This design was run with a modified .lib file in place of the original IHP SG13G2 PDK's. Gate delays, capacitances and power were changed (see the excerpt below), so these are not the results of the original IHP SG13G2. The PDK's .lef, .gds and wire RC files are unchanged.

<file path="src/rtl/mem_cycle_gen_pkg.sv">
// Shared types and width helpers for the byte-serial memory cycle generator.
package mem_cycle_pkg;

   typedef enum logic [2:0] {
      ST_IDLE,
      ST_SETUP,
      ST_STROBE,
      ST_HOLD,
      ST_DONE
   } state_t;

   // Wide enough for WAIT_STATES up to 15.
   localparam int WAIT_W = 4;

   function automatic int calc_bytes(int word_w, int data_w);
      return word_w / data_w;
   endfunction

   function automatic int calc_sel_w(int word_w, int data_w);
      return $clog2(word_w / data_w);
   endfunction

endpackage

</file>
<file path="src/rtl/mem_cycle_gen_if.sv">
// Request side and narrow memory bus of the cycle generator, bundled as one interface.
interface mem_cycle_gen_if #(
   parameter int DATA_W = 8,
   parameter int WORD_W = 16,
   parameter int ADDR_W = 15
);
   localparam int SEL_W = $clog2(WORD_W / DATA_W);

   logic              req;
   logic              rnw;
   logic [ADDR_W-1:0] addr;
   logic [WORD_W-1:0] wdata;
   logic              done;
   logic [WORD_W-1:0] rdata;
   logic              busy;
   logic [ADDR_W-1:0] mem_addr;
   logic [SEL_W-1:0]  byte_sel;
   logic              memen;
   logic              we;
   logic              dbin;
   logic              ready;
   logic [DATA_W-1:0] data_out;
   logic              data_oe;
   logic [DATA_W-1:0] data_in;

   modport slave (
      input  req, rnw, addr, wdata, ready, data_in,
      output done, rdata, busy, mem_addr, byte_sel, memen, we, dbin, data_out, data_oe
   );

   modport master (
      output req, rnw, addr, wdata, ready, data_in,
      input  done, rdata, busy, mem_addr, byte_sel, memen, we, dbin, data_out, data_oe
   );
endinterface

</file>
<file path="src/rtl/mem_cycle_gen_byte_lane.sv">
// Lane select for write data and lane insert for read data; lane k is word slice (BYTES-1-k).
module mem_byte_lane #(
   parameter int DATA_W = 8,
   parameter int WORD_W = 16,
   parameter int SEL_W  = 1
) (
   input  logic [SEL_W-1:0]  wsel,
   input  logic [WORD_W-1:0] wword,
   output logic [DATA_W-1:0] wlane,
   input  logic [SEL_W-1:0]  rsel,
   input  logic [WORD_W-1:0] rword,
   input  logic [DATA_W-1:0] din,
   output logic [WORD_W-1:0] rword_ins
);
   localparam int BYTES = WORD_W / DATA_W;

   always_comb begin
      wlane     = '0;
      rword_ins = rword;
      for (int k = 0; k < BYTES; k++) begin
         if (wsel == SEL_W'(k)) wlane = wword[(BYTES-1-k)*DATA_W +: DATA_W];
         if (rsel == SEL_W'(k)) rword_ins[(BYTES-1-k)*DATA_W +: DATA_W] = din;
      end
   end
endmodule

</file>
<file path="src/rtl/mem_cycle_gen.sv">
// Converts one word read/write request into LSB-first byte cycles with wait states.
module mem_cycle_gen
   import mem_cycle_pkg::*;
#(
   parameter int DATA_W      = 8,
   parameter int WORD_W      = 16,
   parameter int ADDR_W      = 15,
   parameter int WAIT_STATES = 0
) (
   input logic            clk,
   input logic            rst_n,
   mem_cycle_gen_if.slave bus
);
   localparam int BYTES = calc_bytes(WORD_W, DATA_W);
   localparam int SEL_W = calc_sel_w(WORD_W, DATA_W);

   state_t              state_q, state_d;
   logic                rnw_q, rnw_d;
   logic [ADDR_W-1:0]   addr_q, addr_d;
   logic [WORD_W-1:0]   wdata_q, wdata_d;
   logic [SEL_W-1:0]    cnt_q, cnt_d;
   logic [WAIT_W-1:0]   wait_q, wait_d;
   logic [WORD_W-1:0]   rbuf_q, rbuf_d;
   logic [WORD_W-1:0]   rdata_q, rdata_d;
   logic                done_q, done_d;
   logic                busy_q, busy_d;
   logic                memen_q, memen_d;
   logic                we_q, we_d;
   logic                dbin_q, dbin_d;
   logic                data_oe_q, data_oe_d;
   logic [DATA_W-1:0]   data_out_q, data_out_d;
   logic [DATA_W-1:0]   lane_w;
   logic [WORD_W-1:0]   rbuf_ins;
   logic                active;

   // Write lane is picked from next-cycle values so data_out lands with its SETUP.
   mem_byte_lane #(
      .DATA_W(DATA_W),
      .WORD_W(WORD_W),
      .SEL_W (SEL_W)
   ) u_lane (
      .wsel     (cnt_d),
      .wword    (wdata_d),
      .wlane    (lane_w),
      .rsel     (cnt_q),
      .rword    (rbuf_q),
      .din      (bus.data_in),
      .rword_ins(rbuf_ins)
   );

   always_ff @(posedge clk or negedge rst_n) begin
      if (!rst_n) begin
         state_q    <= ST_IDLE;
         rnw_q      <= 1'b0;
         addr_q     <= '0;
         wdata_q    <= '0;
         cnt_q      <= '0;
         wait_q     <= '0;
         rbuf_q     <= '0;
         rdata_q    <= '0;
         done_q     <= 1'b0;
         busy_q     <= 1'b0;
         memen_q    <= 1'b1;
         we_q       <= 1'b1;
         dbin_q     <= 1'b0;
         data_oe_q  <= 1'b0;
         data_out_q <= '0;
      end else begin
         state_q    <= state_d;
         rnw_q      <= rnw_d;
         addr_q     <= addr_d;
         wdata_q    <= wdata_d;
         cnt_q      <= cnt_d;
         wait_q     <= wait_d;
         rbuf_q     <= rbuf_d;
         rdata_q    <= rdata_d;
         done_q     <= done_d;
         busy_q     <= busy_d;
         memen_q    <= memen_d;
         we_q       <= we_d;
         dbin_q     <= dbin_d;
         data_oe_q  <= data_oe_d;
         data_out_q <= data_out_d;
      end
   end

   always_comb begin
      state_d = state_q;
      rnw_d   = rnw_q;
      addr_d  = addr_q;
      wdata_d = wdata_q;
      cnt_d   = cnt_q;
      wait_d  = wait_q;
      rbuf_d  = rbuf_q;
      unique case (state_q)
         ST_IDLE: begin
            if (bus.req) begin
               rnw_d   = bus.rnw;
               addr_d  = bus.addr;
               wdata_d = bus.wdata;
               cnt_d   = SEL_W'(BYTES - 1);
               state_d = ST_SETUP;
            end
         end
         ST_SETUP: begin
            wait_d  = WAIT_W'(WAIT_STATES);
            state_d = ST_STROBE;
         end
         ST_STROBE: begin
            // ready only matters once the programmed waits have run out
            if (wait_q != '0) begin
               wait_d = wait_q - WAIT_W'(1);
            end else if (bus.ready) begin
               if (rnw_q) rbuf_d = rbuf_ins;
               state_d = ST_HOLD;
            end
         end
         ST_HOLD: begin
            if (cnt_q == '0) begin
               state_d = ST_DONE;
            end else begin
               cnt_d   = cnt_q - SEL_W'(1);
               state_d = ST_SETUP;
            end
         end
         ST_DONE:  state_d = ST_IDLE;
         default:  state_d = ST_IDLE;
      endcase
   end

   // Outputs are decoded from next-state values and registered.
   always_comb begin
      active     = (state_d == ST_SETUP) || (state_d == ST_STROBE) || (state_d == ST_HOLD);
      busy_d     = (state_d != ST_IDLE);
      memen_d    = !active;
      we_d       = !((state_d == ST_STROBE) && !rnw_d);
      dbin_d     = (state_d == ST_STROBE) && rnw_d;
      data_oe_d  = active && !rnw_d;
      data_out_d = data_oe_d ? lane_w : '0;
      done_d     = (state_d == ST_DONE);
      rdata_d    = ((state_d == ST_DONE) && rnw_q) ? rbuf_q : rdata_q;
   end

   assign bus.done     = done_q;
   assign bus.rdata    = rdata_q;
   assign bus.busy     = busy_q;
   assign bus.mem_addr = addr_q;
   assign bus.byte_sel = cnt_q;
   assign bus.memen    = memen_q;
   assign bus.we       = we_q;
   assign bus.dbin     = dbin_q;
   assign bus.data_oe  = data_oe_q;
   assign bus.data_out = data_out_q;
endmodule

</file>
<file path="src/flat_wrapper.sv">
// flat-port wrapper written by rule: the top's interface ports become plain ports
module mem_cycle_gen_flat import mem_cycle_pkg::*;
#(
   parameter int DATA_W      = 8,
   parameter int WORD_W      = 16,
   parameter int ADDR_W      = 15,
   parameter int WAIT_STATES = 0
)
  (clk, rst_n, bus_req, bus_rnw, bus_addr, bus_wdata, bus_ready, bus_data_in, bus_done, bus_rdata, bus_busy, bus_mem_addr, bus_byte_sel, bus_memen, bus_we, bus_dbin, bus_data_out, bus_data_oe);
  mem_cycle_gen_if #(.DATA_W(DATA_W), .WORD_W(WORD_W), .ADDR_W(ADDR_W)) bus_i ();
  input logic clk;
  input logic rst_n;
  input wire logic [$bits(bus_i.req)-1:0] bus_req;
  input wire logic [$bits(bus_i.rnw)-1:0] bus_rnw;
  input wire logic [$bits(bus_i.addr)-1:0] bus_addr;
  input wire logic [$bits(bus_i.wdata)-1:0] bus_wdata;
  input wire logic [$bits(bus_i.ready)-1:0] bus_ready;
  input wire logic [$bits(bus_i.data_in)-1:0] bus_data_in;
  output wire logic [$bits(bus_i.done)-1:0] bus_done;
  output wire logic [$bits(bus_i.rdata)-1:0] bus_rdata;
  output wire logic [$bits(bus_i.busy)-1:0] bus_busy;
  output wire logic [$bits(bus_i.mem_addr)-1:0] bus_mem_addr;
  output wire logic [$bits(bus_i.byte_sel)-1:0] bus_byte_sel;
  output wire logic [$bits(bus_i.memen)-1:0] bus_memen;
  output wire logic [$bits(bus_i.we)-1:0] bus_we;
  output wire logic [$bits(bus_i.dbin)-1:0] bus_dbin;
  output wire logic [$bits(bus_i.data_out)-1:0] bus_data_out;
  output wire logic [$bits(bus_i.data_oe)-1:0] bus_data_oe;
  assign bus_i.req = bus_req;
  assign bus_i.rnw = bus_rnw;
  assign bus_i.addr = bus_addr;
  assign bus_i.wdata = bus_wdata;
  assign bus_i.ready = bus_ready;
  assign bus_i.data_in = bus_data_in;
  assign bus_done = bus_i.done;
  assign bus_rdata = bus_i.rdata;
  assign bus_busy = bus_i.busy;
  assign bus_mem_addr = bus_i.mem_addr;
  assign bus_byte_sel = bus_i.byte_sel;
  assign bus_memen = bus_i.memen;
  assign bus_we = bus_i.we;
  assign bus_dbin = bus_i.dbin;
  assign bus_data_out = bus_i.data_out;
  assign bus_data_oe = bus_i.data_oe;
  mem_cycle_gen #(.DATA_W(DATA_W), .WORD_W(WORD_W), .ADDR_W(ADDR_W), .WAIT_STATES(WAIT_STATES)) u_core (.clk(clk), .rst_n(rst_n), .bus(bus_i));
endmodule
</file>
<file path="config.mk">
export PLATFORM = ihp-sg13g2
export DESIGN_NAME = mem_cycle_gen_flat
export DESIGN_NICKNAME = d
export VERILOG_FILES = /design/src/rtl/mem_cycle_gen_pkg.sv /design/src/rtl/mem_cycle_gen_if.sv /design/src/rtl/mem_cycle_gen_byte_lane.sv /design/src/rtl/mem_cycle_gen.sv /design/src/flat_wrapper.sv
export SDC_FILE = /design/constraint.sdc
export NUM_CORES = 1
export LEC_CHECK = 0
export ABC_AREA = 0
export BUFFER_PORTS_ARGS = -buffer_cell sg13g2_buf_2
export CAP_MARGIN = 20
export CORE_MARGIN = 20
export CORE_UTILIZATION = 53
export DETAILED_ROUTE_END_ITERATION = 12
export LIB_FILES = /design/modified/sg13g2_stdcell_typ_1p20V_25C.lib
export PLACE_DENSITY_LB_ADDON = 0.12
export SYNTH_ARGS = -nofsm -noshare
export SYNTH_HDL_FRONTEND = slang
export SYNTH_SLANG_ARGS = --single-unit
</file>
<file path="constraint.sdc">
create_clock -name clk -period 2.1 [get_ports clk]
set_input_delay 0.21 -clock clk [delete_from_list [all_inputs] [get_ports clk]]
set_output_delay 0.21 -clock clk [all_outputs]
set_load 0.1 [all_outputs]
</file>
<file path="ihp-sg13g2_excerpts/config.mk">
# Excerpt of ihp-sg13g2/config.mk
# The design's config.mk overrides what is set with ?=.
export DONT_USE_CELLS += \
sg13g2_lgcp_1 \
sg13g2_sighold \
sg13g2_slgcp_1 \
sg13g2_dfrbp_2
export IO_PLACER_V ?= Metal2
export IO_PLACER_H ?= Metal3
export MIN_ROUTING_LAYER    ?= Metal2
export MAX_ROUTING_LAYER    ?= Metal5
</file>
<file path="ihp-sg13g2_excerpts/tech.lef">
# Excerpt of ihp-sg13g2/lef/sg13g2_tech.lef
LAYER Metal2
  TYPE ROUTING ;
  DIRECTION VERTICAL ;
  PITCH 0.48 ;
  WIDTH 0.20 ;
END Metal2
LAYER Metal3
  TYPE ROUTING ;
  DIRECTION HORIZONTAL ;
  PITCH 0.42 ;
  WIDTH 0.20 ;
END Metal3
LAYER Metal4
  TYPE ROUTING ;
  DIRECTION VERTICAL ;
  PITCH 0.48 ;
  WIDTH 0.20 ;
END Metal4
LAYER Metal5
  TYPE ROUTING ;
  DIRECTION HORIZONTAL ;
  PITCH 0.42 ;
  WIDTH 0.20 ;
END Metal5
# Excerpt of ihp-sg13g2/lef/sg13g2_stdcell.lef
SITE CoreSite
  CLASS CORE ;
  SIZE 0.48 BY 3.78 ;
END CoreSite
</file>
<file path="ihp-sg13g2_excerpts/setRC.tcl">
# Excerpt of ihp-sg13g2/setRC.tcl
# Resistance in kohm and capacitance in pF, per um of wire. Final timing uses extracted values instead.
set_layer_rc -layer Metal2 -resistance 2.53519E-03 -capacitance 1.69121E-04
set_layer_rc -layer Metal3 -resistance 1.54329E-03 -capacitance 1.82832E-04
set_layer_rc -layer Metal4 -resistance 6.31424E-04 -capacitance 1.66454E-04
set_layer_rc -layer Metal5 -resistance 6.84051E-04 -capacitance 8.57431E-05
set_wire_rc -signal -resistance 2.07259E-03 -capacitance 1.73072E-04
set_wire_rc -clock -resistance 2.48603E-03 -capacitance 1.44812E-04
</file>
<file path="ihp-sg13g2_excerpts/modified/cells.lib">
/* modified .lib (not the original values) */
/* An excerpt, not the whole library; the values are the modified ones that the flow read. Cells:
   for some kinds of gate, the type with the most total area after synthesis (run 1). Some cells of
   the worst setup path after synthesis (run 1) are included. Delay tables are given for some arcs
   of that path, cut to the rows and columns near its slews and loads. Of an arc's conditions, only
   those that set its delay on the path are kept. Further tables are examples, with their first few
   index points only. Everything else is left out. */
/* /design/modified/sg13g2_stdcell_typ_1p20V_25C.lib (modified) */
library (sg13g2_stdcell_typ_1p20V_25C) {
  delay_model : table_lookup;
  capacitive_load_unit (1,pf);
  leakage_power_unit : "1pW";
  time_unit : "1ns";
  voltage_unit : "1V";
  input_threshold_pct_fall : 50;
  input_threshold_pct_rise : 50;
  nom_voltage : 1.2;
  output_threshold_pct_fall : 50;
  output_threshold_pct_rise : 50;
  slew_lower_threshold_pct_fall : 20;
  slew_lower_threshold_pct_rise : 20;
  slew_upper_threshold_pct_fall : 80;
  slew_upper_threshold_pct_rise : 80;
  power_lut_template (POWER_7x7ds1) {
    variable_1 : input_transition_time;
    variable_2 : total_output_net_capacitance;
  }
  lu_table_template (TIMING_DELAY_7x7ds1) {
    variable_1 : input_net_transition;
    variable_2 : total_output_net_capacitance;
  }
  power_lut_template (passive_POWER_7x1ds1) {
    variable_1 : input_transition_time;
  }
  cell (sg13g2_a221oi_1) {
    area : 14.5152;
    pin (Y) {
      direction : "output";
      function : "!((A1*A2)+(B1*B2)+C1)";
      timing () {
        related_pin : "B1";
        timing_sense : negative_unate;
        timing_type : combinational;
        when : "(A1 * !A2 * B2 * !C1)";
        cell_fall (TIMING_DELAY_7x7ds1) {
          index_1 ("0.0186, 0.0966, 0.174");
          index_2 ("0.001, 0.0234, 0.039");
          values ( \
            "0.0594083, 0.182706, 0.26647", \
            "0.100406, 0.237727, 0.322067", \
            "0.126503, 0.286286, 0.37499" \
          );
        }
      }
    }
    pin (A1) {
      direction : "input";
      capacitance : 0.00296655;
    }
    pin (A2) {
      direction : "input";
      capacitance : 0.00300247;
    }
    pin (B1) {
      direction : "input";
      capacitance : 0.00292453;
    }
    pin (B2) {
      direction : "input";
      capacitance : 0.00302059;
    }
    pin (C1) {
      direction : "input";
      capacitance : 0.0028559;
    }
  }
  cell (sg13g2_a22oi_1) {
    area : 10.8486;
    cell_leakage_power : 191.634;
    pin (Y) {
      direction : "output";
      function : "!((A1*A2)+(B1*B2))";
    }
    pin (A1) {
      direction : "input";
      capacitance : 0.00310361;
    }
    pin (A2) {
      direction : "input";
      capacitance : 0.00309569;
    }
    pin (B1) {
      direction : "input";
      capacitance : 0.00303787;
    }
    pin (B2) {
      direction : "input";
      capacitance : 0.00301539;
    }
  }
  cell (sg13g2_and2_1) {
    area : 9.072;
    cell_leakage_power : 209.167;
    pin (X) {
      direction : "output";
      function : "(A*B)";
      timing () {
        related_pin : "A";
        timing_sense : positive_unate;
        timing_type : combinational;
        cell_rise (TIMING_DELAY_7x7ds1) {
          index_1 ("0.0186, 0.0966");
          index_2 ("0.001, 0.0234, 0.039");
          values ( \
            "0.0808829, 0.1648, 0.218118", \
            "0.120154, 0.205259, 0.258484" \
          );
        }
      }
    }
    pin (A) {
      direction : "input";
      capacitance : 0.00378841;
    }
    pin (B) {
      direction : "input";
      capacitance : 0.00377882;
    }
  }
  cell (sg13g2_buf_2) {
    area : 9.072;
    pin (X) {
      direction : "output";
      function : "A";
      timing () {
        related_pin : "A";
        timing_sense : positive_unate;
        timing_type : combinational;
        cell_fall (TIMING_DELAY_7x7ds1) {
          index_1 ("0.0966, 0.174, 0.3294, 0.6408");
          index_2 ("0.0468, 0.078, 0.1296");
          values ( \
            "0.243426, 0.296965, 0.38428", \
            "0.282579, 0.33635, 0.42365", \
            "0.340962, 0.394645, 0.481846", \
            "0.423402, 0.478569, 0.564759" \
          );
        }
      }
    }
    pin (A) {
      direction : "input";
      capacitance : 0.00379793;
    }
  }
  cell (sg13g2_buf_4) {
    area : 14.5152;
    cell_leakage_power : 374.463;
    pin (X) {
      direction : "output";
      function : "A";
    }
    pin (A) {
      direction : "input";
      capacitance : 0.00536812;
    }
  }
  cell (sg13g2_dfrbpq_1) {
    area : 48.9888;
    cell_leakage_power : 980.191;
    pin (Q) {
      direction : "output";
      function : "IQ";
      timing () {
        related_pin : "CLK";
        timing_sense : non_unate;
        timing_type : rising_edge;
        cell_rise (TIMING_DELAY_7x7ds1) {
          index_1 ("0.0186, 0.0966");
          index_2 ("0.108, 0.18");
          values ( \
            "0.853251, 1.22571", \
            "0.924279, 1.29698" \
          );
        }
      }
    }
    pin (CLK) {
      direction : "input";
      capacitance : 0.00351749;
      internal_power () {
        rise_power (passive_POWER_7x1ds1) {
          index_1 ("0.0186, 0.0966");
          values ( \
            "0.00740136, 0.00714254" \
          );
        }
      }
    }
    pin (D) {
      direction : "input";
      capacitance : 0.00180292;
    }
    pin (RESET_B) {
      direction : "input";
      capacitance : 0.00646006;
    }
    ff (IQ,IQN) {
      clear : "RESET_B'";
      clocked_on : "CLK";
      next_state : "D";
    }
  }
  cell (sg13g2_inv_1) {
    area : 5.4432;
    cell_leakage_power : 105.845;
    pin (Y) {
      direction : "output";
      function : "!(A)";
      timing () {
        related_pin : "A";
        timing_sense : negative_unate;
        timing_type : combinational;
        cell_rise (TIMING_DELAY_7x7ds1) {
          index_1 ("0.0186, 0.0966, 0.174");
          index_2 ("0.001, 0.0234");
          values ( \
            "0.0255002, 0.105272", \
            "0.0493934, 0.15795", \
            "0.0613295, 0.199677" \
          );
        }
      }
    }
    pin (A) {
      direction : "input";
      capacitance : 0.00344094;
    }
  }
  cell (sg13g2_mux2_1) {
    area : 18.144;
    cell_leakage_power : 231.559;
    pin (X) {
      direction : "output";
      function : "(!S*A0)+(S*A1)";
      internal_power () {
        related_pin : "S";
        rise_power (POWER_7x7ds1) {
          index_1 ("0.0186, 0.0966, 0.174");
          index_2 ("0.001, 0.0234, 0.039");
          values ( \
            "0.00862293, 0.0089845, 0.00901063", \
            "0.00853616, 0.00887939, 0.00893487", \
            "0.00850652, 0.00878249, 0.00884101" \
          );
        }
      }
    }
    pin (A0) {
      direction : "input";
      capacitance : 0.0035591;
    }
    pin (A1) {
      direction : "input";
      capacitance : 0.0036923;
    }
    pin (S) {
      direction : "input";
      capacitance : 0.0064644;
    }
  }
  cell (sg13g2_mux4_1) {
    area : 38.1024;
    pin (X) {
      direction : "output";
      function : "(A0*(!S0*!S1))+(A1*(S0*!S1))+(A2*(!S0*S1))+(A3*(S0*S1))";
      timing () {
        related_pin : "S1";
        timing_sense : negative_unate;
        timing_type : combinational;
        when : "(A1 * !A3 * S0)";
        cell_rise (TIMING_DELAY_7x7ds1) {
          index_1 ("0.0966, 0.174");
          index_2 ("0.001, 0.0234, 0.039");
          values ( \
            "0.229166, 0.368344, 0.447894", \
            "0.267651, 0.406111, 0.485349" \
          );
        }
      }
    }
    pin (A0) {
      direction : "input";
      capacitance : 0.00356147;
    }
    pin (A1) {
      direction : "input";
      capacitance : 0.00353247;
    }
    pin (A2) {
      direction : "input";
      capacitance : 0.00355974;
    }
    pin (A3) {
      direction : "input";
      capacitance : 0.0036388;
    }
    pin (S0) {
      direction : "input";
      capacitance : 0.0105584;
    }
    pin (S1) {
      direction : "input";
      capacitance : 0.0064231;
    }
  }
  cell (sg13g2_nand2b_1) {
    area : 9.072;
    pin (Y) {
      direction : "output";
      function : "!(!A_N*B)";
      timing () {
        related_pin : "A_N";
        timing_sense : positive_unate;
        timing_type : combinational;
        cell_rise (TIMING_DELAY_7x7ds1) {
          index_1 ("0.174, 0.3294, 0.6408");
          index_2 ("0.001, 0.0234");
          values ( \
            "0.111799, 0.181779", \
            "0.142919, 0.215251", \
            "0.184967, 0.263808" \
          );
        }
      }
    }
    pin (A_N) {
      direction : "input";
      capacitance : 0.00295968;
    }
    pin (B) {
      direction : "input";
      capacitance : 0.00399349;
    }
  }
  cell (sg13g2_nand3_1) {
    area : 9.072;
    cell_leakage_power : 96.7751;
    pin (Y) {
      direction : "output";
      function : "!(A*B*C)";
    }
    pin (A) {
      direction : "input";
      capacitance : 0.0038013;
    }
    pin (B) {
      direction : "input";
      capacitance : 0.00397253;
    }
    pin (C) {
      direction : "input";
      capacitance : 0.0039325;
    }
  }
  cell (sg13g2_nor2b_1) {
    area : 9.072;
    cell_leakage_power : 123.745;
    pin (Y) {
      direction : "output";
      function : "!(A+!B_N)";
      timing () {
        related_pin : "B_N";
        timing_sense : positive_unate;
        timing_type : combinational;
        cell_rise (TIMING_DELAY_7x7ds1) {
          index_1 ("0.0186, 0.0966, 0.174");
          index_2 ("0.001, 0.0234");
          values ( \
            "0.112868, 0.319022", \
            "0.165524, 0.372066", \
            "0.199373, 0.4062" \
          );
        }
      }
      internal_power () {
        related_pin : "B_N";
        rise_power (POWER_7x7ds1) {
          index_1 ("0.0186, 0.0966, 0.174");
          index_2 ("0.001, 0.0234");
          values ( \
            "0.0054573, 0.0056665", \
            "0.00533269, 0.00560046", \
            "0.00529097, 0.00553692" \
          );
        }
      }
    }
    pin (A) {
      direction : "input";
      capacitance : 0.00295271;
    }
    pin (B_N) {
      direction : "input";
      capacitance : 0.00228859;
    }
  }
  cell (sg13g2_o21ai_1) {
    area : 9.072;
    cell_leakage_power : 211.489;
    pin (Y) {
      direction : "output";
      function : "!((A1+A2)*B1)";
      timing () {
        related_pin : "A1";
        timing_sense : negative_unate;
        timing_type : combinational;
        cell_rise (TIMING_DELAY_7x7ds1) {
          index_1 ("0.0186, 0.0966, 0.174");
          index_2 ("0.001, 0.0234");
          values ( \
            "0.0969202, 0.324259", \
            "0.138255, 0.371246", \
            "0.165132, 0.411459" \
          );
        }
      }
    }
    pin (A1) {
      direction : "input";
      capacitance : 0.00350641;
    }
    pin (A2) {
      direction : "input";
      capacitance : 0.00347422;
    }
    pin (B1) {
      direction : "input";
      capacitance : 0.00333802;
    }
  }
  cell (sg13g2_or4_1) {
    area : 14.5152;
    cell_leakage_power : 193.61;
    pin (X) {
      direction : "output";
      function : "(A+B+C+D)";
      timing () {
        related_pin : "A";
        timing_sense : positive_unate;
        timing_type : combinational;
        cell_rise (TIMING_DELAY_7x7ds1) {
          index_1 ("0.0186, 0.0966");
          index_2 ("0.001, 0.0234");
          values ( \
            "0.0857885, 0.174233", \
            "0.1405, 0.22875" \
          );
        }
      }
    }
    pin (A) {
      direction : "input";
      capacitance : 0.00328657;
    }
    pin (B) {
      direction : "input";
      capacitance : 0.00317138;
    }
    pin (C) {
      direction : "input";
      capacitance : 0.00312978;
    }
    pin (D) {
      direction : "input";
      capacitance : 0.00302551;
    }
  }
  cell (sg13g2_xnor2_1) {
    area : 14.5152;
    cell_leakage_power : 253.197;
    pin (Y) {
      direction : "output";
      function : "!(A^B)";
      timing () {
        related_pin : "A";
        timing_sense : non_unate;
        timing_type : combinational;
        cell_rise (TIMING_DELAY_7x7ds1) {
          index_1 ("0.0186, 0.0966, 0.174");
          index_2 ("0.001, 0.0234, 0.039");
          values ( \
            "0.08377, 0.287079, 0.425574", \
            "0.126184, 0.336618, 0.475674", \
            "0.152533, 0.379405, 0.519662" \
          );
        }
      }
    }
    pin (A) {
      direction : "input";
      capacitance : 0.00713967;
    }
    pin (B) {
      direction : "input";
      capacitance : 0.00646215;
    }
  }
}
</file>
# results with the modified .lib
# The excerpt's cells in the synthesized netlist (run 1)
# synth_cells_by_type
cell_type	count	area_um2
dfrbpq_1	85	4164.0
mux2_1	63	1143.1
mux4_1	8	304.8
nor2b_1	13	117.9
o21ai_1	10	90.7
buf_4	6	87.1
inv_1	10	54.4
nand3_1	5	45.4
a22oi_1	3	32.5
a221oi_1	2	29.0
nand2b_1	3	27.2
or4_1	1	14.5
xnor2_1	1	14.5
and2_1	1	9.1
buf_2	1	9.1
types not in the excerpt (13)	24	239.5
all cells	236	6382.9

# Slew, load and delay along the worst setup path after synthesis (run 1)
# No wires, ideal clock.
# synth_launch
path_type	flip-flop to flip-flop
launch_clk_at_ns	0.0000
# synth_path_arcs
cell_type	arc	edges	in_slew_ns	fanout	load_pF	arc_delay_ns	t_out_ns
dfrbpq_1	CLK -> Q	rise -> rise	0.0000	5	0.1123	0.8587	0.8587
buf_1	A -> X	rise -> rise	0.8596	10	0.0322	0.4509	1.3096
nand2b_1	A_N -> Y	rise -> rise	0.2229	1	0.0029	0.1276	1.4372
a221oi_1	B1 -> Y	rise -> fall	0.0515	1	0.0037	0.0925	1.5297
buf_2	A -> X	fall -> fall	0.2287	9	0.0542	0.3159	1.8456
mux4_1	S1 -> X	fall -> rise	0.1462	1	0.0023	0.2620	2.1076
nor2b_1	B_N -> Y	rise -> rise	0.0679	1	0.0018	0.1534	2.2610
# synth_capture
arrival_ns	2.2610
required_ns	1.8258
path_slack_ns	-0.4352

# results with the modified .lib
==> results_dict.tcl, run 1 <==
set metrics [dict create \
    dr.pass1.iters 4 \
    netlist_instances 236 \
    place_area_sq_um 7510 \
    slew-limit-headroom_pct 82.88 \
    port_buffers 89 \
    cts_max_level 4 \
    layout_commonest_cell "buf_2" \
    postRouteWirelength_mm 11.53 \
    core-area_sq_um 11580 \
    vias_per_cell 5.421 \
    sw_frac_of_total_pct 39.58 \
    taps 0 \
    areaGrowthSynthToFinish_pct 38.12 \
    status "complete, but fails checks" \
    route.detailed.drc 0 \
    antenna_left 0 \
    grt.total_usage_pct 7.233 \
    seq_area_frac_synth_pct 65.24 \
    start_kind "flop" \
    critical_path_arrival_ps 2470 \
    fanout_violations 1 \
    finalHoldViolCount 0 \
    final_cell_count_no_fill 437 \
    grt_pass1_vias 2598 \
    path_max_fanout 8 \
    antenna_cells 0 \
    drt_iter0_markers 109 \
    finalSetupViolations 0 \
    clk_path_buf_depth 2 \
    crit_required_ps 2510 \
    ir_drop_mv 6.693 \
    start_util_pct 55.11 \
    p_clk_share_pct 19.5 \
    place_ws_ps 33.33 \
    fin_util_pct 76.11 \
    gp_congestion 0.5205 \
    fin_nets 472 \
    ys_warn_count 1 \
    maxSlewViolCount 0 \
    cts_buffers 17 \
    p_per_area_nw_per_um2 718.1 \
    dp_hpwl_mm 8.326 \
    ys_types 28 \
    max_freq_mhz 485.1 \
    syn_area_per_cell_sq_um 27.05 \
    min_period_over_period_pct 98.17 \
    p_comb_share_pct 43.8 \
    most-common-layout-cells "buf_2 (107), dfrbpq_1 (79), mux2_1 (63), dlygate4sd3_1 (41), buf_1 (32)" \
    fin_ws_ps 38.37 \
    crit_type "reg -> reg" \
    syn-num-nets 280 \
    path_cells "or4_1 -> nor4_2 -> nand3_1 -> buf_8 -> mux2_1" \
    layout-drive-gt1-share_pct 34.32 \
    violations "fanout limit" \
    synth_area_sq_um 6383 \
    clk_pin_slew_ps 70 \
    internal_power_mw 3.825 \
    overflow 0 \
    fp-row-count 28 \
    die_y_um 149.7 \
    grt_max_degree 17 \
    die_area_sq_um 22420 \
    dr_total_vias 2369 \
    cts_num_sinks 85 \
    antenna_found_initial 0 \
    p_sw_mw 2.506 \
    drv_cap 0 \
    endpoint_kind "flop" \
    period_needed_ps 2062 \
    ios 90 \
    postLayoutCellArea_sq_um 8816 \
    wl_per_cell_um 26.38 \
    hp-class "in -> reg" \
    ys_ff_latch 85 \
    cts_tree "built" \
    seqPwrFrac_pct 36.7 \
    total_leakage_power_nw 303.3 \
    root_buffer "buf_4" \
    clkLatencyLatePin_ps 640 \
    worstMarginPinSlew_ps 429.3 \
    fin_skew_ps 5.276 \
    fp.dieW_um 149.7 \
    crit_slowest_cell "dfrbpq_2" \
    placed_cells 359 \
    grt_pass1_wl_mm 17.59 \
    max_stage_delay_ps 400 \
    grt_setup_unrepaired "yes" \
]
==> per-stage QoR <==
stage	hold slack (ps)	TNS, ps	total power, mW
final	59.18	0	6.331
after global routing	41.90	-273.7	6.593
after CTS	11.57	0	6.291
after detailed placement	517.2	0	5.006
after global placement	510.7	0	4.968
after floorplan	391.4	-803.5	4.406
==> sequential cells by signal (all words and copies together) (netlist names) <==
signal / cells
u_core.bus.we: 1
u_core.wait_q: 4
u_core.wdata_q: 16
u_core.bus.data_oe: 1
u_core.bus.done: 1
u_core.bus.memen: 1
u_core.bus.mem_addr: 15
u_core.bus.busy: 1
u_core.state_q: 2
u_core.bus.dbin: 1
u_core.bus.byte_sel: 1
u_core.bus.data_out: 8
u_core.rbuf_q: 16
u_core.bus.rdata: 16
u_core.rnw_q: 1
==> timing repair <==
| item | CTS | global route |
|---|---|---|
| setup buffers | 0 | 9 |
| gates resized for setup | 0 | 14 |
| endpoints found under the hold margin | 50 | 0 |
| hold buffers | 41 | 0 |
| setup endpoints to repair | 0 | 57 |
==> power groups by stage <==
stage / Sequential (mW) / Combinational, mW / Clock (mW)
final: 2.32 / 2.77 / 1.24
after global placement: 2.34 / 2.63 / 0
after global routing: 2.37 / 2.90 / 1.33
after CTS: 2.32 / 2.71 / 1.26
after detailed placement: 2.35 / 2.66 / 0
after floorplan: 3.38 / 1.02 / 0
==> area by class of cell <==
type                            count  area [sq um]
Inverter                           10         54.43
Timing Repair Buffer              184          2063
Multi-Input combinational cell    130          2032
Fill cell                         452          2767
Clock buffer                       28         491.7
Sequential cell                    85          4175
==> path summary, 6_finish.rpt <==
kind,from,endpoint,slack [ps],cells past startpoint
min in group asynchronous,rst_n,u_core.bus.mem_addr[4],110,1
min,bus_req,u_core.bus.busy,60,3
max,u_core.wait_q[2],u_core.rbuf_q[4],40,5
max in group asynchronous,rst_n,u_core.wdata_q[6],1210,3
min reg2reg,u_core.wait_q[3],u_core.wait_q[3],550,2
max reg2reg,u_core.wait_q[2],u_core.rbuf_q[4],40,5
==> cell families after synthesis <==
group           count (synthesis)  share of synthesized area (%)
mux                            71                          22.68
simple gates                   40                          5.913
flops                          85                          65.24
buf+inv                        21                          3.070
compound gates                 18                          2.869
xor+xnor                        1                         0.2274
==> cell usage after synthesis <==
| library cell | instances | area share (%) |
|---|---|---|
| nor2_1 | 6 | 0.68 |
| nand2b_1 | 3 | 0.43 |
| buf_8 | 1 | 0.37 |
| nand3b_1 | 1 | 0.20 |
| xnor2_1 | 1 | 0.23 |
| nand2_1 | 1 | 0.11 |
| buf_1 | 3 | 0.34 |
| and2_1 | 1 | 0.14 |
| nor4_2 | 1 | 0.34 |
| nor2b_1 | 13 | 1.8 |
| buf_4 | 6 | 1.4 |
| a21oi_1 | 2 | 0.28 |
| a21o_1 | 1 | 0.20 |
| or4_1 | 1 | 0.23 |
| mux2_1 | 63 | 18 |
| dfrbpq_1 | 85 | 65 |
| o21ai_1 | 10 | 1.4 |
| nand3_1 | 5 | 0.71 |
| nand2_2 | 1 | 0.17 |
| a221oi_1 | 2 | 0.45 |
| or2_1 | 1 | 0.14 |
| mux4_1 | 8 | 4.8 |
| buf_2 | 1 | 0.14 |
| nor2_2 | 1 | 0.17 |
| nor3_1 | 4 | 0.57 |
| nor4_1 | 1 | 0.17 |
| inv_1 | 10 | 0.85 |
| a22oi_1 | 3 | 0.51 |
==> per-layer routing <==
metal | GRT usage, % | up-vias | wire length [um]
Metal2 | 19.60 | 1027 | 6675
Metal5 | 0 | - | 0
Metal3 | 10.45 | 27 | 4696
Metal1 | - | 1315 | -
Metal4 | 0 | 0 | 155
==> critical path: cells and delay by family, from the launching register on <==
family                 cells  cell delay, ps
buffers and inverters      1             230
AND/OR/NAND/NOR            3             930
flip-flops                 1             400
multiplexers               1             260
(Power assumes the default switching activity.)
==> run 2, diff against run 1 <==
- SETUP_SLACK_MARGIN: unset -> 0.1
- SKIP_LAST_GASP: unset -> 1
# results with the modified .lib
==> results_dict.tcl, run 2 (synthesis results as in run 1) <==
set metrics [dict create \
    status "complete, but fails checks" \
    violations "fanout limit" \
    drv_cap 0 \
    dr_total_vias 2397 \
    fin_util_pct 76.13 \
    cp_num_buf_inv 1 \
    layout-drive-gt1-share_pct 34.48 \
    seqPwrFrac_pct 36.6 \
    critPathTopFamily "simple AND/OR/NAND/NOR gates" \
    max_stage_delay_ps 420 \
    max_freq_mhz 481.0 \
    p_sw_mw 2.527 \
    crit_type "reg -> reg" \
    cts_tree "built" \
    areaGrowthSynthToFinish_pct 38.15 \
    most-common-layout-cells "buf_2 (109), dfrbpq_1 (80), mux2_1 (63), dlygate4sd3_1 (43), buf_1 (28)" \
    p_per_area_nw_per_um2 719.7 \
    grt_pass1_wl_mm 17.49 \
    layout_commonest_cell "buf_2" \
    fanout_violations 1 \
    clk_pin_slew_ps 70 \
    start_kind "flop" \
    route.detailed.drc 0 \
    dp_hpwl_mm 8.328 \
    grt_pass1_vias 2535 \
    slew-limit-headroom_pct 83.58 \
    hp-class "in -> reg" \
    cts_buffers 17 \
    wl_per_cell_um 27.32 \
    die_area_sq_um 22420 \
    postRouteWirelength_mm 11.89 \
    root_buffer "buf_4" \
    sw_frac_of_total_pct 39.81 \
    grt_max_degree 17 \
    core-area_sq_um 11580 \
    total_leakage_power_nw 301.8 \
    fp.dieW_um 149.7 \
    overflow 0 \
    path_cells "or4_1 -> nor4_2 -> nand3b_1 -> buf_8 -> mux2_1" \
    internal_power_mw 3.820 \
    fp-row-count 28 \
    antenna_cells 0 \
    fin_nets 466 \
    antenna_left 0 \
    vias_per_cell 5.510 \
    maxSlewViolCount 0 \
    p_clk_share_pct 20.0 \
    ir_drop_mv 7.305 \
    gp_congestion 0.5430 \
    clkLatencyLatePin_ps 640 \
    finalSetupViolations 0 \
    die_y_um 149.7 \
    endpoint_kind "flop" \
    grt_setup_unrepaired "yes" \
    crit_required_ps 2510 \
    start_util_pct 55.11 \
    drt_iter0_markers 139 \
    cts_num_sinks 85 \
    path_max_fanout 8 \
    taps 0 \
    p_comb_share_pct 43.4 \
    p_total_mw 6.346 \
    crit_slowest_cell "nor4_2" \
    dr.pass1.iters 4 \
    grt.total_usage_pct 7.347 \
    clk_path_buf_depth 2 \
    port_buffers 89 \
    finalHoldViolCount 0 \
    worstMarginPinSlew_ps 411.8 \
    cts_max_level 4 \
    ios 90 \
    min_period_over_period_pct 99.00 \
    critical_path_arrival_ps 2490 \
    fin_skew_ps 6.232 \
    antenna_found_initial 0 \
    fill_cells 444 \
    period_needed_ps 2079 \
]
## run 2: cell count changes in the layout (fill, tap and decap cells not counted)
cell | previous run | this run
nor4_2 | 1 | 2
dlygate4sd3_1 | 41 | 43
dfrbpq_2 | 6 | 5
nor4_1 | 1 | 0
dfrbpq_1 | 79 | 80
buf_4 | 8 | 6
buf_2 | 107 | 109
buf_1 | 32 | 28
## run 2: area by class of cell
| type | count | area (sq um) | share of cell area, % |
|---|---|---|---|
| clock buffer | 32 | 520.7 | 5.905 |
| inverter | 10 | 54.43 | 0.6173 |
| multi-input combinational | 130 | 2043 | 23.17 |
| sequential | 85 | 4173 | 47.33 |
| timing repair buffer | 178 | 2027 | 22.98 |
## run 2: power groups by stage
stage	Clock [mW]	Sequential (mW)	Combinational [mW]
2_1_floorplan	0	3.38	1.03
3_3_place_gp	0	2.34	2.59
3_5_place_dp	0	2.35	2.62
6_report	1.27	2.32	2.75
4_1_cts	1.29	2.33	2.68
5_1_grt	1.35	2.37	2.88
## run 2: routing by layer
layer	global-route usage, %	wire (um)
Metal4	0	184
Metal2	20.25	6865
Metal3	10.36	4835
Metal5	0	0
## run 2: per-stage QoR
stage / std cells / hold WS, ps / TNS [ps] / worst slack, ps / instance area [sq um]
floorplan: 236 / 391.4 / -709.8 / -69.16 / 6428
global placement: 353 / 508.6 / 0 / 59.70 / 7426
detailed placement: 353 / 546.0 / 0 / 2.433 / 7426
CTS: 427 / 11.15 / 0 / 37.94 / 8646
global route: 435 / 119.2 / -900.1 / -88.03 / 8818
finish: 435 / 91.50 / 0 / 20.94 / 8818
## run 2: final timing paths
path                       cells past startpoint  slack [ps]                      end             start
min                                            5          90            u_core.bus.we           bus_req
max in group asynchronous                      4         710  u_core.bus.mem_addr[13]             rst_n
max reg2reg                                    5          20         u_core.rbuf_q[8]  u_core.wait_q[1]
min in group asynchronous                      2         590   u_core.bus.mem_addr[9]             rst_n
max                                            5          20         u_core.rbuf_q[8]  u_core.wait_q[1]
min reg2reg                                    2         570         u_core.wait_q[3]  u_core.wait_q[3]
## run 2: worst register-to-register path, delay by kind of cell (launching register included)
kind | cells | stage delay [ps]
mux | 1 | 260
simple gates | 3 | 980
flops | 1 | 370
buf+inv | 1 | 230
## run 2: timing repair
item	in CTS	in global routing
resized for setup	3	17
pin swaps	0	4
endpoints found under the setup margin	44	63
hold endpoints to repair	52	2
hold buffers	42	1
setup buffers	0	7
==> run 3, diff against run 2 <==
- CORE_UTILIZATION: 53 -> 54
- SKIP_CTS_REPAIR_TIMING: unset -> 1
- SYNTH_HIERARCHICAL: unset -> 1
# results with the modified .lib
==> results_dict.tcl, run 3 <==
set metrics [dict create \
    status "complete, but fails checks" \
    violations "fanout limit" \
    postRouteWirelength_mm 12.17 \
    areaGrowthSynthToFinish_pct 32.42 \
    yosys.area.top_type "dfrbpq_1" \
    max_stage_delay_ps 400 \
    ys_warn_count 5 \
    crit_type "reg -> reg" \
    cts_buffers 17 \
    place_ws_ps 41.66 \
    cts_max_level 4 \
    root_buffer "buf_4" \
    fp.dieW_um 151.8 \
    cp_common_cell "mux2_1" \
    syn_area_per_cell_sq_um 26.08 \
    fin_nets 482 \
    start_util_pct 57.31 \
    finalHoldViolCount 0 \
    crit_required_ps 2520 \
    vias_per_cell 5.537 \
    critPathTopFamily "multiplexers" \
    clk_path_buf_depth 2 \
    fp-row-count 28 \
    grt_max_degree 17 \
    start_kind "flop" \
    total_leakage_power_nw 313.5 \
    dr.pass1.iters 4 \
    synth_top_area_share_pct 61.64 \
    final_cell_count_no_fill 447 \
    hold_slack_ps 22.31 \
    fanout_violations 1 \
    gp_congestion 0.5640 \
    period_needed_ps 2060 \
    synthTopCellsByArea "dfrbpq_1 (62%), mux2_1 (20%), mux2_2 (3.8%)" \
    slew-limit-headroom_pct 82.96 \
    wl_metal3_mm 5.450 \
    overflow 0 \
    dp_hpwl_mm 8.785 \
    die_area_sq_um 23060 \
    p_per_area_nw_per_um2 757.6 \
    worstMarginPinSlew_ps 427.4 \
    grt_pass1_wl_mm 17.48 \
    max_freq_mhz 485.4 \
    cp_num_buf_inv 2 \
    endpoint_kind "flop" \
    clkLatencyLatePin_ps 640 \
    crit_slowest_cell "dfrbpq_2" \
    taps 0 \
    grt_setup_unrepaired "yes" \
    path_max_fanout 7 \
    setup_tns_ps 0 \
    core-area_sq_um 11790 \
    drv_cap 0 \
    antenna_found_initial 0 \
    layout-drive-gt1-share_pct 38.48 \
    dr_total_vias 2475 \
    most-common-layout-cells "buf_2 (106), dfrbpq_1 (78), mux2_1 (75), dlygate4sd3_1 (32), buf_1 (32)" \
    antenna_left 0 \
    ir_drop_mv 7.958 \
    cts_tree "built" \
    seq_area_frac_synth_pct 61.64 \
    grt.total_usage_pct 6.845 \
    drt_iter0_markers 111 \
    port_buffers 89 \
    placed_cells 377 \
    die_y_um 151.8 \
    ys_ff_latch 85 \
    hp-class "in -> reg" \
    p_total_mw 6.776 \
    route.detailed.drc 0 \
    synth_ff_type "dfrbpq_1" \
    netlist_instances 259 \
    wl_metal4_um 173 \
    wl_per_cell_um 27.21 \
    min_period_over_period_pct 98.09 \
    clk_pin_slew_ps 70 \
    path_cells "nand2b_2 -> nor3_2 -> buf_8 -> buf_2 -> mux2_1 -> mux2_1 -> nand2_1 -> nor2_1" \
    fin_ws_ps 40.02 \
    syn-num-nets 303 \
    grt_pass1_vias 2570 \
    maxSlewViolCount 0 \
    antenna_cells 0 \
    drt-metal2-wl_mm 6.540 \
    critical_path_arrival_ps 2480 \
    fin_skew_ps 5.633 \
    ios 90 \
    synthTopCellsByCount "dfrbpq_1 (85), mux2_1 (75), nor2_1 (15), mux2_2 (13), o21ai_1 (10)" \
    layout_commonest_cell "buf_2" \
    finalSetupViolations 0 \
    synth_area_sq_um 6755 \
    cts_num_sinks 85 \
    synth.most_common_cell "dfrbpq_1" \
    ys_types 24 \
]
-- run 3: cell types whose count changed in the layout (fill, tap and decap cells not counted), moves of 4 or more --
cell / delta
nor2b_1: -8
nor2_2: +7
buf_1: +4
nand2_1: +8
mux4_1: -8
inv_1: -4
dlygate4sd3_1: -11
nand3_1: -4
mux2_2: +13
mux2_1: +12
-- run 3: cell families (layout without fill, tap and decap cells) --
family | after synthesis | in the layout | share of synthesized area, %
AO/OA/AOI/OAI | 19 | 19 | 2.765
AND/OR/NAND/NOR | 46 | 46 | 5.909
multiplexers | 88 | 88 | 23.99
flip-flops | 85 | 85 | 61.64
buffers and inverters | 21 | 209 | 5.694
-- run 3: stage by stage --
step	cell area [sq um]	util (%)
finish	8945	75.89
floorplan	6831	-
global placement	7668	65.06
global route	8945	75.89
CTS	8159	69.23
detailed placement	7668	65.06
-- run 3: layer usage --
metal   share of wire (%)  global-route usage [%]
Metal2                 54                   16.28
Metal3                 45                   11.62
Metal4                1.4                       0
Metal5                  0                       0
-- run 3: where the power goes --
part | internal, mW | switching (mW)
Clock | 0.730 | 0.507
Sequential | 2.10 | 0.275
Combinational | 1.19 | 1.97
-- run 3: cell type report --
cell class	count	area, sq um
fillers	431	2841
flip-flops and latches	85	4177
multi-input cells	153	2234
clock buffers	28	491.7
inverters	6	32.66
repair buffers	175	2010
-- run 3: final timing paths --
kind                                   start                      end  slack (ps)  cells past startpoint
setup reg to reg           u_core/state_q[0]   u_core/bus.data_out[0]          40                      8
min in group asynchronous              rst_n  u_core/bus.mem_addr[10]          60                      1
setup / recovery           u_core/state_q[0]   u_core/bus.data_out[0]          40                      8
hold reg to reg            u_core/state_q[1]          u_core/bus.done         620                      2
max in group asynchronous              rst_n   u_core/bus.mem_addr[1]        1110                      3
hold / removal                       bus_rnw             u_core/rnw_q          20                      2
